$ cat src/rtl/cache_pkg.sv
// Shared definitions for the cache replacement logic.
//   repl_mode_e  : run-time replacement policy select (tree PLRU / LFSR random)
//   repl_state_e : control FSM states of the replacement unit
//   LFSR_SEED    : value loaded into the random-mode LFSR on reset
//   LFSR_TAPS    : Galois toggle mask for x^16+x^14+x^13+x^11+1 (right shift)
//   lfsr_step()  : one LFSR advance
package cache_pkg;

  typedef enum logic {
    REPL_PLRU   = 1'b0,
    REPL_RANDOM = 1'b1
  } repl_mode_e;

  typedef enum logic {
    ST_INIT = 1'b0,
    ST_IDLE = 1'b1
  } repl_state_e;

  localparam logic [15:0] LFSR_SEED = 16'hACE1;
  localparam logic [15:0] LFSR_TAPS = 16'hB400;

  // Right-shifting Galois form: the bit shifted out decides whether the
  // tap mask is folded back in.
  function automatic logic [15:0] lfsr_step(input logic [15:0] s);
    return (s >> 1) ^ (s[0] ? LFSR_TAPS : 16'h0000);
  endfunction

endpackage

$ cat src/rtl/plru_tree.sv
// Combinational tree-PLRU helper for one cache set.
//   lkp_bits_i : tree bits of the set being looked up
//   victim_o   : way reached by walking the tree from the root
//   acc_bits_i : tree bits of the set being touched
//   acc_way_i  : way that was hit or filled
//   upd_bits_o : acc_bits_i with the touched way's root-to-leaf path pointing away
// Node 0 is the root, children of node n are 2n+1 / 2n+2; a node bit of 0
// steers the victim into the lower-index half.
module plru_tree #(
  parameter  int WAYS  = 4,
  localparam int WAY_W = $clog2(WAYS)
) (
  input  logic [WAYS-2:0]  lkp_bits_i,
  output logic [WAY_W-1:0] victim_o,
  input  logic [WAYS-2:0]  acc_bits_i,
  input  logic [WAY_W-1:0] acc_way_i,
  output logic [WAYS-2:0]  upd_bits_o
);

  // Victim walk: each level contributes one victim bit, MSB first.
  always_comb begin : walk
    int   node;
    logic b;
    node     = 0;
    b        = 1'b0;
    victim_o = '0;
    for (int lvl = 0; lvl < WAY_W; lvl++) begin
      b = 1'b0;
      for (int n = 0; n < WAYS-1; n++) begin
        if (n == node) b = lkp_bits_i[n];
      end
      victim_o = (victim_o << 1) | WAY_W'(b);
      node     = 2*node + 1 + int'(b);
    end
  end

  // Touch update: the way index bits, MSB first, select the path; each node
  // on it is set to point at the opposite half.
  always_comb begin : touch
    int               node;
    logic             b;
    logic [WAY_W-1:0] w;
    node       = 0;
    b          = 1'b0;
    w          = acc_way_i;
    upd_bits_o = acc_bits_i;
    for (int lvl = 0; lvl < WAY_W; lvl++) begin
      b = w[WAY_W-1];
      w = w << 1;
      for (int n = 0; n < WAYS-1; n++) begin
        if (n == node) upd_bits_o[n] = ~b;
      end
      node = 2*node + 1 + int'(b);
    end
  end

endmodule

$ cat src/rtl/cache_repl_plru.sv
// N-way tree pseudo-LRU replacement unit with an LFSR random mode.
//   clk_i, rst_i      : clock, asynchronous active-high reset
//   mode_i            : 0 = tree PLRU, 1 = LFSR random (sampled with lookup)
//   flush_i           : pulse, restarts the clearing sweep over all sets
//   ready_o           : lookups and accesses accepted when high
//   lookup_valid_i/lookup_set_i/way_valid_i : victim request
//   victim_valid_o/victim_way_o             : registered result, 1 cycle later
//   access_valid_i/access_set_i/access_way_i: hit or fill touch
// After reset (or a flush) the tree storage is zeroed one set per cycle;
// requests are ignored until the sweep is done.
module cache_repl_plru
  import cache_pkg::*;
#(
  parameter  int SETS  = 128,
  parameter  int WAYS  = 4,
  localparam int IDX_W = $clog2(SETS),
  localparam int WAY_W = $clog2(WAYS)
) (
  input  logic             clk_i,
  input  logic             rst_i,
  input  logic             mode_i,
  input  logic             flush_i,
  output logic             ready_o,
  input  logic             lookup_valid_i,
  input  logic [IDX_W-1:0] lookup_set_i,
  input  logic [WAYS-1:0]  way_valid_i,
  output logic             victim_valid_o,
  output logic [WAY_W-1:0] victim_way_o,
  input  logic             access_valid_i,
  input  logic [IDX_W-1:0] access_set_i,
  input  logic [WAY_W-1:0] access_way_i
);

  repl_state_e      state_q, state_d;
  logic [IDX_W-1:0] cnt_q, cnt_d;
  logic [15:0]      lfsr_q, lfsr_d;
  logic             victim_valid_q, victim_valid_d;
  logic [WAY_W-1:0] victim_way_q, victim_way_d;

  logic [WAYS-2:0]  tree_q [SETS];

  logic             clr_en;
  logic             lkp_fire;
  logic             acc_fire;
  logic [WAY_W-1:0] plru_way;
  logic [WAYS-2:0]  upd_bits;
  logic [WAY_W-1:0] inv_way;
  logic             inv_any;
  logic [WAY_W-1:0] sel_way;

  // FSM state register
  always_ff @(posedge clk_i or posedge rst_i) begin
    if (rst_i) begin
      state_q <= ST_INIT;
      cnt_q   <= '0;
    end else begin
      state_q <= state_d;
      cnt_q   <= cnt_d;
    end
  end

  // FSM next state
  always_comb begin
    state_d = state_q;
    cnt_d   = cnt_q;
    case (state_q)
      ST_INIT: begin
        if (flush_i) begin
          cnt_d = '0;
        end else if (cnt_q == IDX_W'(SETS-1)) begin
          state_d = ST_IDLE;
          cnt_d   = '0;
        end else begin
          cnt_d = cnt_q + 1'b1;
        end
      end
      ST_IDLE: begin
        if (flush_i) begin
          state_d = ST_INIT;
          cnt_d   = '0;
        end
      end
      default: begin
        state_d = ST_INIT;
        cnt_d   = '0;
      end
    endcase
  end

  // FSM outputs
  always_comb begin
    ready_o = (state_q == ST_IDLE);
    clr_en  = (state_q == ST_INIT);
  end

  // A flush in the same cycle as a request takes precedence over it.
  assign lkp_fire = ready_o & lookup_valid_i & ~flush_i;
  assign acc_fire = ready_o & access_valid_i & ~flush_i;

  plru_tree #(.WAYS(WAYS)) u_tree (
    .lkp_bits_i (tree_q[lookup_set_i]),
    .victim_o   (plru_way),
    .acc_bits_i (tree_q[access_set_i]),
    .acc_way_i  (access_way_i),
    .upd_bits_o (upd_bits)
  );

  // Tree storage has no reset: the sweep zeroes it. The lookup path reads
  // the old contents, so a same-cycle access to the same set is not seen.
  always_ff @(posedge clk_i) begin
    if (clr_en) begin
      tree_q[cnt_q] <= '0;
    end else if (acc_fire) begin
      tree_q[access_set_i] <= upd_bits;
    end
  end

  // Invalid ways always win; scanning downwards leaves the lowest one.
  always_comb begin
    inv_any = ~&way_valid_i;
    inv_way = '0;
    for (int w = WAYS-1; w >= 0; w--) begin
      if (!way_valid_i[w]) inv_way = WAY_W'(w);
    end
    if (inv_any) begin
      sel_way = inv_way;
    end else if (repl_mode_e'(mode_i) == REPL_RANDOM) begin
      sel_way = lfsr_q[WAY_W-1:0];
    end else begin
      sel_way = plru_way;
    end
  end

  assign lfsr_d         = lfsr_step(lfsr_q);
  assign victim_valid_d = lkp_fire;
  assign victim_way_d   = lkp_fire ? sel_way : victim_way_q;

  // Result register and free-running LFSR
  always_ff @(posedge clk_i or posedge rst_i) begin
    if (rst_i) begin
      lfsr_q         <= LFSR_SEED;
      victim_valid_q <= 1'b0;
      victim_way_q   <= '0;
    end else begin
      lfsr_q         <= lfsr_d;
      victim_valid_q <= victim_valid_d;
      victim_way_q   <= victim_way_d;
    end
  end

  assign victim_valid_o = victim_valid_q;
  assign victim_way_o   = victim_way_q;

endmodule

$ cat config.mk
export PLATFORM = ihp-sg13g2
export DESIGN_NAME = cache_repl_plru
export DESIGN_NICKNAME = d
export VERILOG_FILES = /design/src/rtl/cache_pkg.sv /design/src/rtl/plru_tree.sv /design/src/rtl/cache_repl_plru.sv
export SDC_FILE = /design/constraint.sdc
export NUM_CORES = 1
export LEC_CHECK = 0
export BUFFER_PORTS_ARGS = -buffer_cell sg13g2_buf_4
export CAP_MARGIN = 30
export CORE_ASPECT_RATIO = 2
export CORE_MARGIN = 22
export CORE_UTILIZATION = 40
export DETAILED_ROUTE_END_ITERATION = 12
export SLEW_MARGIN = 20
export SYNTH_ARGS = -nofsm -noshare
export SYNTH_HDL_FRONTEND = slang
export SYNTH_HIERARCHICAL = 1
export SYNTH_SLANG_ARGS = --single-unit
export TNS_END_PERCENT = 30
$ cat constraint.sdc
create_clock -name clk_i -period 4 [get_ports clk_i]
set_clock_uncertainty 0.1 [all_clocks]
set_input_delay 0.8 -clock clk_i [delete_from_list [all_inputs] [get_ports clk_i]]
set_output_delay 0.8 -clock clk_i [all_outputs]
set_load 0.1 [all_outputs]
# [Word-level counts from Yosys, hierarchy flattened]
# Memory sizes are Yosys's and may differ from the RTL's.
# Index checks and enable logic that the tools add are counted.
[word_totals] ff_bits=27 latchBits=0 ram_bits=384 mem_bits_ro=0 input_bits=26 word_cells=61 mem_count=1
[mem_list] memory="tree_q" words=128 word_bits=3 read_ports=1 rd_clocked_by_memory_dff=0 wr=1 line="cache_repl_plru.sv:40" rtl="logic [WAYS-2:0] tree_q [SETS];"
[classes] addsub=3 mul=0 div_mod_pow=0 order_cmp=0 eq_ne=8 shifts=0 mux=28 bitwise=10 reduce_logical=6
[op_table] operator="2-bit by 32-bit equality test with 1-bit output (first input constant)" n=2
[op_table] operator="3-bit by 32-bit equality test with 1-bit output (first input constant)" n=2
[op_table] operator="32-bit zero test" n=2
[op_table] operator="7-bit two-way mux" n=4
[op_table] operator="16-bit two-way mux" n=1
[op_table] operator="15-bit by 16-bit XOR with 16-bit output" n=1
[op_table] operator="7-bit one-hot mux with 2 select lines" n=1
[op_table] operator="1-bit two-way mux" n=13
[op_table] operator="2-bit two-way mux" n=6
[op_table] operator="7-bit by 1-bit adder with 7-bit output (second input constant)" n=1
[op_table] operator="7-bit equality test (second input constant)" n=1
[op_table] operator="3-bit two-way mux" n=2
[op_table] operator="1-bit by 1-bit adder with 2-bit output (first input constant)" n=2
[op_table] operator="1-bit bitwise AND" n=4
[op_table] operator="1-bit inverter" n=4
[op_table] operator="2-bit AND reduction" n=2
[op_table] operator="4-bit AND reduction" n=1
[op_table] operator="3-bit OR reduction" n=1
[op_table] operator="1-bit inequality test (second input constant)" n=2
[op_table] operator="2-bit inequality test (second input constant)" n=1
[op_table] operator="2-bit by 1-bit OR with 2-bit output" n=1
[op_table] operator="1-bit one-hot mux with 2 select lines" n=1

# [Depth between registers and ports, before layout]
# Gate-level depths: netlist (run 1).
# An unclocked memory read counts as a cell.
[logic_depth] word_depth=9 depth_mapped=17 mapped_depth_nobuf=12

# [Cells and area by module]
# The synthesis (run 1) kept the hierarchy.
[modules_own_cells] mod="cache_repl_plru" n_inst=1 cells_per_inst=1735 area_per_inst_um2=42771.9
[modules_own_cells] mod="plru_tree" n_inst=1 cells_per_inst=8 area_per_inst_um2=74.4

# [Least setup slack after synthesis (run 1)]
# OpenSTA, ideal clock, no wires.
[synth_timing] path_kind="input-to-reg" start="input access_set_i[2]" end="memory tree_q[100][1] (netlist bit)" setup_ps=122 arrival_ps=2431 required_time_ps=3778 slack_ps=1347 path_stages=14 path_buffers=6 path_cell_list="buf_8 -> buf_4 -> buf_2 -> mux4_1 -> mux4_1 -> a22oi_1 -> nand4_1 -> nand2_1 -> o21ai_1 -> and2_1 -> buf_2 -> buf_8 -> buf_2 -> mux2_1"
[synth_via] elab_chain_len=1
[synth_lines] item="start: declaration" line="cache_repl_plru.sv:30" rtl="input logic [IDX_W-1:0] access_set_i,"
[synth_lines] item="7-bit two-way mux (no source line)"
[synth_lines] item="end: declaration" line="cache_repl_plru.sv:40"
# No other way between the ends.

# [Final worst setup path (run 1)]
[layout_timing] start="input access_set_i[2]" end="memory tree_q[40][2] (netlist bit)"
# The elaborated chain is that of the path after synthesis.

==> impl_metrics.json, run 1 <==
{
  "cp_max_fo": 8,
  "wl_metal3_um": 32100,
  "area_growth_pct": 12.5,
  "slew_viol_final": 0,
  "nWellTaps": 0,
  "clock_tree.buffer_depth": 3,
  "top_usage_layer": "Metal2",
  "wl_metal4_um": 5200,
  "cts_buffers": 61,
  "antennaDiodeCount": 0,
  "fmax_mhz": 316,
  "tns_ns": 0,
  "path_clk_slew_ns": 0.03,
  "cts_hold_buf": 0,
  "worst-setup-path-type": "in -> reg",
  "finalSetupViolCount": 0,
  "crit_chain": "buf_4, buf_8, buf_1, mux4_1, nor2b_1, a21oi_1, a22oi_1, nor2_1, nor4_1, nand2b_1, nand2b_1, o21ai_1, and2_1, buf_2, buf_2, buf_1, mux2_1",
  "die_area_um2": 135000,
  "grt_pass1_vias": 15100,
  "core_um2": 102000,
  "grt_usage": 0.0867,
  "synth.avg_cell_area_um2": 24.6,
  "place_ws_ns": 0.551,
  "drc_errors": 0,
  "grtUsagemetal2": 0.246,
  "wirelength_um": 90200,
  "leakagePower_nw": 3750,
  "dpl.hpwl_um": 70900,
  "detail-route-antenna-nets": 0,
  "post-cts-setup-buffers": 0,
  "synth_area_um2": 41200,
  "cts.sinks": 411,
  "holdWs_ns": 0.0932,
  "cts_repair_resize_count": 0,
  "mostFrequentLayoutCell": "mux2_1",
  "period_minus_slack_ns": 3.17,
  "maxCapViolations": 0,
  "cts_tree": "done",
  "cts_root_buf": "buf_16",
  "post-route-period-util": 0.792,
  "end_kind": "flop",
  "die_x_um": 271,
  "mostFrequentLayoutCells": "mux2_1, dfrbpq_1, tiehi, mux4_1, buf_1",
  "fin_nets": 2190,
  "ys_warn_count": 4,
  "p_total_mw": 9.71,
  "cp_slowest_cell": "and2_1",
  "status": "completed",
  "grt_setup_unrepaired": "false",
  "slew_headroom": 0.643,
  "io_pins": 30,
  "required_ns": 4.07,
  "peakVddDrop_mv": 5.68,
  "die_y_um": 498,
  "overflow": 0,
  "drtIter0Drc": 1073,
  "grt_first_pass_wirelength_um": 129000,
  "hold_start": "lfsr_q[9]",
  "gp_congestion": 0.505,
  "rr_startpoint": "tree_q[3][2]",
  "hold_class": "reg -> reg",
  "gr-usage-metal3": 0.108,
  "h-tree-depth": 3,
  "arrival_ns": 3.24,
  "drt-metal2-wl_um": 52900,
  "drive_gt1_frac": 0.130,
  "dr_total_vias": 14800,
  "firstDrtPassIters": 5,
  "antenna_found_initial": 0,
  "grtUsagemetal4": 0.00731,
  "cp.buffers_inverters": 6,
  "crit_path_start_kind": "input pin",
  "worst_slew_pin_slew_ns": 0.895,
  "viasPerCell": 6.85,
  "hold_viol": 0,
  "syn_inst": 1676,
  "grt_max_degree": 9,
  "initial_utilization": 0.404,
  "worstSkewPairLatency_ns": 0.30,
  "worstSetupStartpoint": "access_set_i[2]",
  "cpLargestDelayFamily": "buffers and inverters",
  "cpPeakStageDelay_ns": 0.30,
  "io_buffers": 29,
  "rows": 119,
  "wl_per_cell_um": 41.6,
  "fin_ws_ns": 0.833,
  "drv_fanout": 0,
  "powerDensity_nw_per_um2": 209,
  "fin_util": 0.455
}
## sequential cells by signal, indices dropped and copies added, names as in the netlist
| name | count |
|---|---|
| cnt_q | 7 |
| lfsr_q | 16 |
| ready_o | 1 |
| tree_q | 384 |
| victim_valid_o | 1 |
| victim_way_o | 2 |
## layer usage
metal / vias up / part of all wire
Metal1: 7219 / -
Metal2: 7084 / 0.59
Metal3: 529 / 0.36
Metal4: 8 / 0.058
Metal5: - / 0.00049
## where the power goes
part / total [mW] / internal [mW] / switching (mW)
Combinational: 0.492 / 0.235 / 0.257
Sequential: 5.57 / 5.56 / 0.00428
Clock: 3.65 / 2.40 / 1.25
## metrics by stage
stage	cell area [um2]	instances
final	46400	2167
after global routing	46400	2167
after CTS	46400	2167
after detailed placement	43400	2101
after global placement	43400	2101
after floorplan	44000	2059
## path summary, 6_finish.rpt
kind	end	slack [ns]	cells after the start
worst max-delay path	tree_q[40][2]	0.83	17
worst min-delay path	lfsr_q[8]	0.09	0
worst max register to register	tree_q[40][2]	1.63	14
worst min register to register	lfsr_q[8]	0.09	0
max in group asynchronous	lfsr_q[6]	2.49	5
min in group asynchronous	victim_way_o[0]	0.71	2
## cell type report
cell class	count	area (um2)
Fill cell	5739	55500
Multi-Input combinational cell	1066	18400
Tie cell	384	2790
Clock buffer	66	2990
Inverter	21	120
Timing Repair Buffer	219	1910
Sequential cell	411	20100
Power figures use the tool's default switching activity.
==> run 2: changes to the inputs <==
clock period = 2.9 ns   (was 4 ns; I/O delays follow)
==> run 2 against run 1 <==
Effect of this change: final cell count rose by 1.5%; non-clock buffer count increased by 33; sequential power increased by 38%; critical path type unchanged; highest routed layer unchanged.
==> impl_metrics.json, run 2 (same netlist as run 1, synthesis figures left out) <==
{
  "fmax_mhz": 392,
  "p_seq_frac": 0.572,
  "dr_total_vias": 15100,
  "worst_slew_pin_slew_ns": 0.875,
  "drtIter0Drc": 1091,
  "antennaDiodeCount": 0,
  "wirelength_um": 90200,
  "grt_usage": 0.0872,
  "slew_headroom": 0.651,
  "largest_reg_flops": 384,
  "fin_nets": 2223,
  "core_um2": 102000,
  "drc_errors": 0,
  "clock_tree.buffer_depth": 3,
  "cp_slowest_cell": "mux4_1",
  "io_pins": 30,
  "required_ns": 2.97,
  "cts_repair_resize_count": 0,
  "sw_frac_of_total": 0.155,
  "worst-setup-path-type": "in -> reg",
  "gp_congestion": 0.509,
  "finalSetupViolCount": 0,
  "worstSkewPairLatency_ns": 0.30,
  "die_area_um2": 135000,
  "post-cts-setup-buffers": 0,
  "dpl.hpwl_um": 71400,
  "io_buffers": 29,
  "hold_class": "reg -> reg",
  "crit_path_start_kind": "input pin",
  "p_int_mw": 11.3,
  "status": "completed",
  "mostFrequentLayoutCell": "mux2_1",
  "period_minus_slack_ns": 2.55,
  "cts_root_buf": "buf_16",
  "wl_per_cell_um": 41.0,
  "die_x_um": 271,
  "overflow": 0,
  "nWellTaps": 0,
  "peakVddDrop_mv": 3.89,
  "arrival_ns": 2.62,
  "cts_tree": "done",
  "post-route-period-util": 0.879,
  "antenna_found_initial": 0,
  "cts_buffers": 61,
  "path_clk_slew_ns": 0.02,
  "powerDensity_nw_per_um2": 284,
  "grt_max_degree": 9,
  "die_y_um": 498,
  "grt_pass1_vias": 15300,
  "p_comb_frac": 0.053,
  "tns_ns": 0,
  "cp_max_fo": 8,
  "crit_chain": "buf_4, buf_2, buf_4, mux4_1, nand2_1, nand4_1, a221oi_1, nand2b_1, nand2b_1, o21ai_1, and2_1, buf_8, buf_2, buf_8, mux2_1",
  "fin_util": 0.464,
  "p_switching_mw": 2.09,
  "fillers": 5661,
  "cts_hold_buf": 0,
  "slew_viol_final": 0,
  "clkPwrFrac": 0.375,
  "rows": 119,
  "reg_top3": "tree_q (384), lfsr_q (16), cnt_q (7)",
  "initial_utilization": 0.404,
  "detail-route-antenna-nets": 0,
  "grt_setup_unrepaired": "false",
  "cts.sinks": 411,
  "area_growth_pct": 14.8,
  "drive_gt1_frac": 0.153,
  "maxCapViolations": 0,
  "leakagePower_nw": 3720,
  "end_kind": "flop",
  "grt_first_pass_wirelength_um": 129000,
  "viasPerCell": 6.88,
  "cpPeakStageDelay_ns": 0.30,
  "h-tree-depth": 3,
  "cpLargestDelayFamily": "buffers and inverters",
  "firstDrtPassIters": 5,
  "regMostFlops": "tree_q",
  "hold_viol": 0,
  "mostFrequentLayoutCells": "mux2_1, dfrbpq_1, tiehi, mux4_1, nand2_2",
  "cp.buffers_inverters": 6,
  "drv_fanout": 0
}
==> run 2: metrics by stage <==
stage | power (mW) | instance area (um2) | hold WS [ns] | cells | setup slack (ns)
4_1_cts | 13.4 | 47300 | 0.0979 | 2200 | 0.422
3_3_place_gp | 8.44 | 44300 | 0.0899 | 2134 | 0.0494
2_1_floorplan | 8.31 | 44000 | 0.0836 | 2059 | 0.516
5_1_grt | 13.7 | 47300 | 0.103 | 2200 | 0.302
3_5_place_dp | 8.44 | 44300 | 0.0865 | 2134 | 0.0721
6_report | 13.4 | 47300 | 0.0950 | 2200 | 0.351
==> run 2: routing by layer <==
metal / GRT usage / wire length [um]
Metal5: 0.000409 / 147
Metal2: 0.248 / 53300
Metal4: 0.00706 / 4990
Metal3: 0.108 / 31700
==> run 2: final cells by class <==
| type | instances | area [um2] | share of cell area |
|---|---|---|---|
| clock buffers | 66 | 2990 | 0.0633 |
| inverters | 21 | 120 | 0.00253 |
| multi-input cells | 1066 | 18400 | 0.390 |
| flip-flops and latches | 411 | 20100 | 0.426 |
| tie cells | 384 | 2790 | 0.0589 |
| repair buffers | 252 | 2840 | 0.0600 |
==> run 2: worst paths after layout <==
check	start	to	slack, ns	cells after the start
max	access_set_i[0]	tree_q[124][2]	0.35	15
min	lfsr_q[3]	lfsr_q[2]	0.1	0
max reg2reg	tree_q[6][2]	tree_q[34][2]	0.77	13
min reg2reg	lfsr_q[3]	lfsr_q[2]	0.1	0
max in group asynchronous	rst_i	lfsr_q[7]	1.66	4
min in group asynchronous	rst_i	victim_way_o[1]	0.57	2
==> run 2: power groups by stage <==
stage | logic, mW | clock network (mW) | registers [mW]
after global placement | 0.695 | 0 | 7.74
final | 0.713 | 5.03 | 7.68
after global routing | 0.753 | 5.24 | 7.68
after CTS | 0.700 | 5.06 | 7.68
after detailed placement | 0.699 | 0 | 7.74
after floorplan | 0.563 | 0 | 7.75
==> run 3: changes to the inputs <==
CORE_MARGIN = 24   (was 22)
SYNTH_HIERARCHICAL = default   (was 1)
==> run 3 against run 2 <==
Effect of this change: critical path depth down 4; first-iteration DRC count fell by 9.3%; largest cell class unchanged; largest power group unchanged; critical path type unchanged; area after synthesis shrank 2.5%.
==> impl_metrics.json, run 3 <==
{
  "grt_setup_unrepaired": "false",
  "multiInputGateArea_um2": 17200,
  "ys_top_cells_by_area": "dfrbpq_1, mux2_1, mux4_1",
  "syn_inst": 1847,
  "firstDrtPassIters": 5,
  "status": "completed",
  "die_area_um2": 135000,
  "cts_hold_buf": 0,
  "yosys_most_used_dff": "dfrbpq_1",
  "worst-setup-path-type": "in -> reg",
  "synth.top_cell.area_share": 0.501,
  "post-cts-setup-buffers": 0,
  "arrival_ns": 2.34,
  "grt_usage": 0.0796,
  "drive_gt1_frac": 0.195,
  "worstSkewPairLatency_ns": 0.30,
  "area_growth_pct": 13.3,
  "crit_chain": "buf_4, nand3b_1, buf_1, buf_1, nor3_2, a21oi_2, nor2_1, buf_1, nand2_2, nor2_2, mux2_1",
  "regArea_um2": 20100,
  "end_kind": "flop",
  "reg_top3": "tree_q (384), lfsr_q (16), cnt_q (7)",
  "drv_fanout": 0,
  "cp_slowest_cell": "buf_1",
  "dr_total_vias": 15300,
  "grt_max_degree": 9,
  "die_y_um": 496,
  "yosysSeqAreaShare": 0.501,
  "drc_errors": 0,
  "crit_top_cell": "buf_1",
  "overflow": 0,
  "required_ns": 2.97,
  "antenna_found_initial": 0,
  "initial_utilization": 0.406,
  "grt_pass1_vias": 15400,
  "peakVddDrop_mv": 8.70,
  "cpPeakStageDelay_ns": 0.36,
  "synth_common_cells": "dfrbpq_1, mux2_1, o21ai_1",
  "nWellTaps": 0,
  "antennaDiodeCount": 0,
  "hold_start": "lfsr_q[6]",
  "core_um2": 98900,
  "maxCapViolations": 0,
  "clock_tree.buffer_depth": 3,
  "detail-route-antenna-nets": 0,
  "cp_max_fo": 8,
  "slew_viol_final": 0,
  "die_x_um": 272,
  "gp_congestion": 0.482,
  "path_clk_slew_ns": 0.03,
  "cts.sinks": 411,
  "viasPerCell": 6.45,
  "worstSetupStartpoint": "access_valid_i",
  "post-route-period-util": 0.781,
  "grt_first_pass_wirelength_um": 121000,
  "dpl.hpwl_um": 64300,
  "leakagePower_nw": 3610,
  "largest_reg_flops": 384,
  "h-tree-depth": 3,
  "cts_root_buf": "buf_16",
  "fmax_mhz": 442,
  "regMostFlops": "tree_q",
  "hold_viol": 0,
  "cts_repair_resize_count": 0,
  "powerDensity_nw_per_um2": 290,
  "final_cell_area_um2": 45500,
  "worst_slew_pin_slew_ns": 0.670,
  "drtIter0Drc": 990,
  "ys_seq_elements": 411,
  "synth.avg_cell_area_um2": 21.8,
  "period_minus_slack_ns": 2.26,
  "io_pins": 30,
  "cts_tree": "done",
  "io_buffers": 29,
  "wl_per_cell_um": 34.6,
  "hold_class": "reg -> reg",
  "tns_ns": 0,
  "mostFrequentLayoutCells": "dfrbpq_1, tiehi, mux2_1, o21ai_1, buf_1",
  "slew_headroom": 0.733,
  "fillers": 5617,
  "synth_area_um2": 40200,
  "synth_top_cell_by_area": "dfrbpq_1",
  "ys_warn_count": 1,
  "synth.distinct_cells": 41,
  "fin_nets": 2394,
  "synth_most_common_cell": "dfrbpq_1",
  "wirelength_um": 82000,
  "cts_buffers": 61,
  "place_area_um2": 42500,
  "rows": 117,
  "holdWs_ns": 0.0920,
  "crit_path_start_kind": "input pin",
  "finalSetupViolCount": 0,
  "rr_startpoint": "ready_o",
  "mostFrequentLayoutCell": "dfrbpq_1"
}
run 3: cell types whose count changed in the layout (fill, tap and decap cells not counted), sizes merged, moves of 6 or more:
cell / delta
o21ai: +209
nand2: -28
nand3: -29
nor2: +252
mux2: -158
nand2b: -17
a221oi: -9
and2: -6
mux4: -54
nand4: -6
run 3: area by class of cell:
class	instances	area share
tie	384	0.0612
inverter	22	0.00279
clock buffer	66	0.0658
sequential	411	0.442
timing repair buffer	255	0.0508
multi-input combinational	1233	0.377
run 3: metrics by stage:
stage	util	std cells	setup WS, ns	total power [mW]
2_1_floorplan	-	2230	0.961	8.16
3_3_place_gp	0.430	2305	0.356	8.22
3_5_place_dp	0.430	2305	0.348	8.22
4_1_cts	0.460	2371	0.711	13.2
5_1_grt	0.460	2371	0.545	13.5
6_report	0.460	2371	0.635	13.2
run 3: kinds of logic after synthesis:
logic type / synth area share
AO/OA/AOI/OAI: 0.0716
AND/OR/NAND/NOR: 0.131
multiplexers: 0.222
flip-flops: 0.501
buffers and inverters: 0.0716
other: 0.000181
XOR/XNOR: 0.00325
run 3: power breakdown:
part / internal [mW] / switching (mW) / total, mW
sequential: 7.68 / 0.00648 / 7.68
clock: 3.30 / 1.74 / 5.05
combinational: 0.222 / 0.262 / 0.484
run 3: worst paths after layout:
check	depth (start not counted)	to	slack [ns]
min in group asynchronous	2	victim_way_o[0]	0.64
max in group asynchronous	4	lfsr_q[6]	1.57
worst min-delay path	0	lfsr_q[5]	0.09
worst min register to register	0	lfsr_q[5]	0.09
worst max register to register	10	tree_q[77][2]	0.71
worst max-delay path	11	tree_q[77][2]	0.64
run 3: critical path, delay by kind of cell:
kind                   cells  cell delay (ns)
buffers and inverters      4             0.77
muxes                      1             0.16
and+or+nand+nor            5             0.74
AOI/OAI and AO/OA          1             0.08
run 3: routing by layer:
layer / wire length [um] / part of all wire / vias to the layer above / track usage
Metal4: 3140 / 0.038 / 4 / 0.00253
Metal1: - / - / 7564 / -
Metal3: 29400 / 0.36 / 408 / 0.102
Metal2: 49400 / 0.60 / 7324 / 0.227
Metal5: 29 / 0.00035 / - / 0
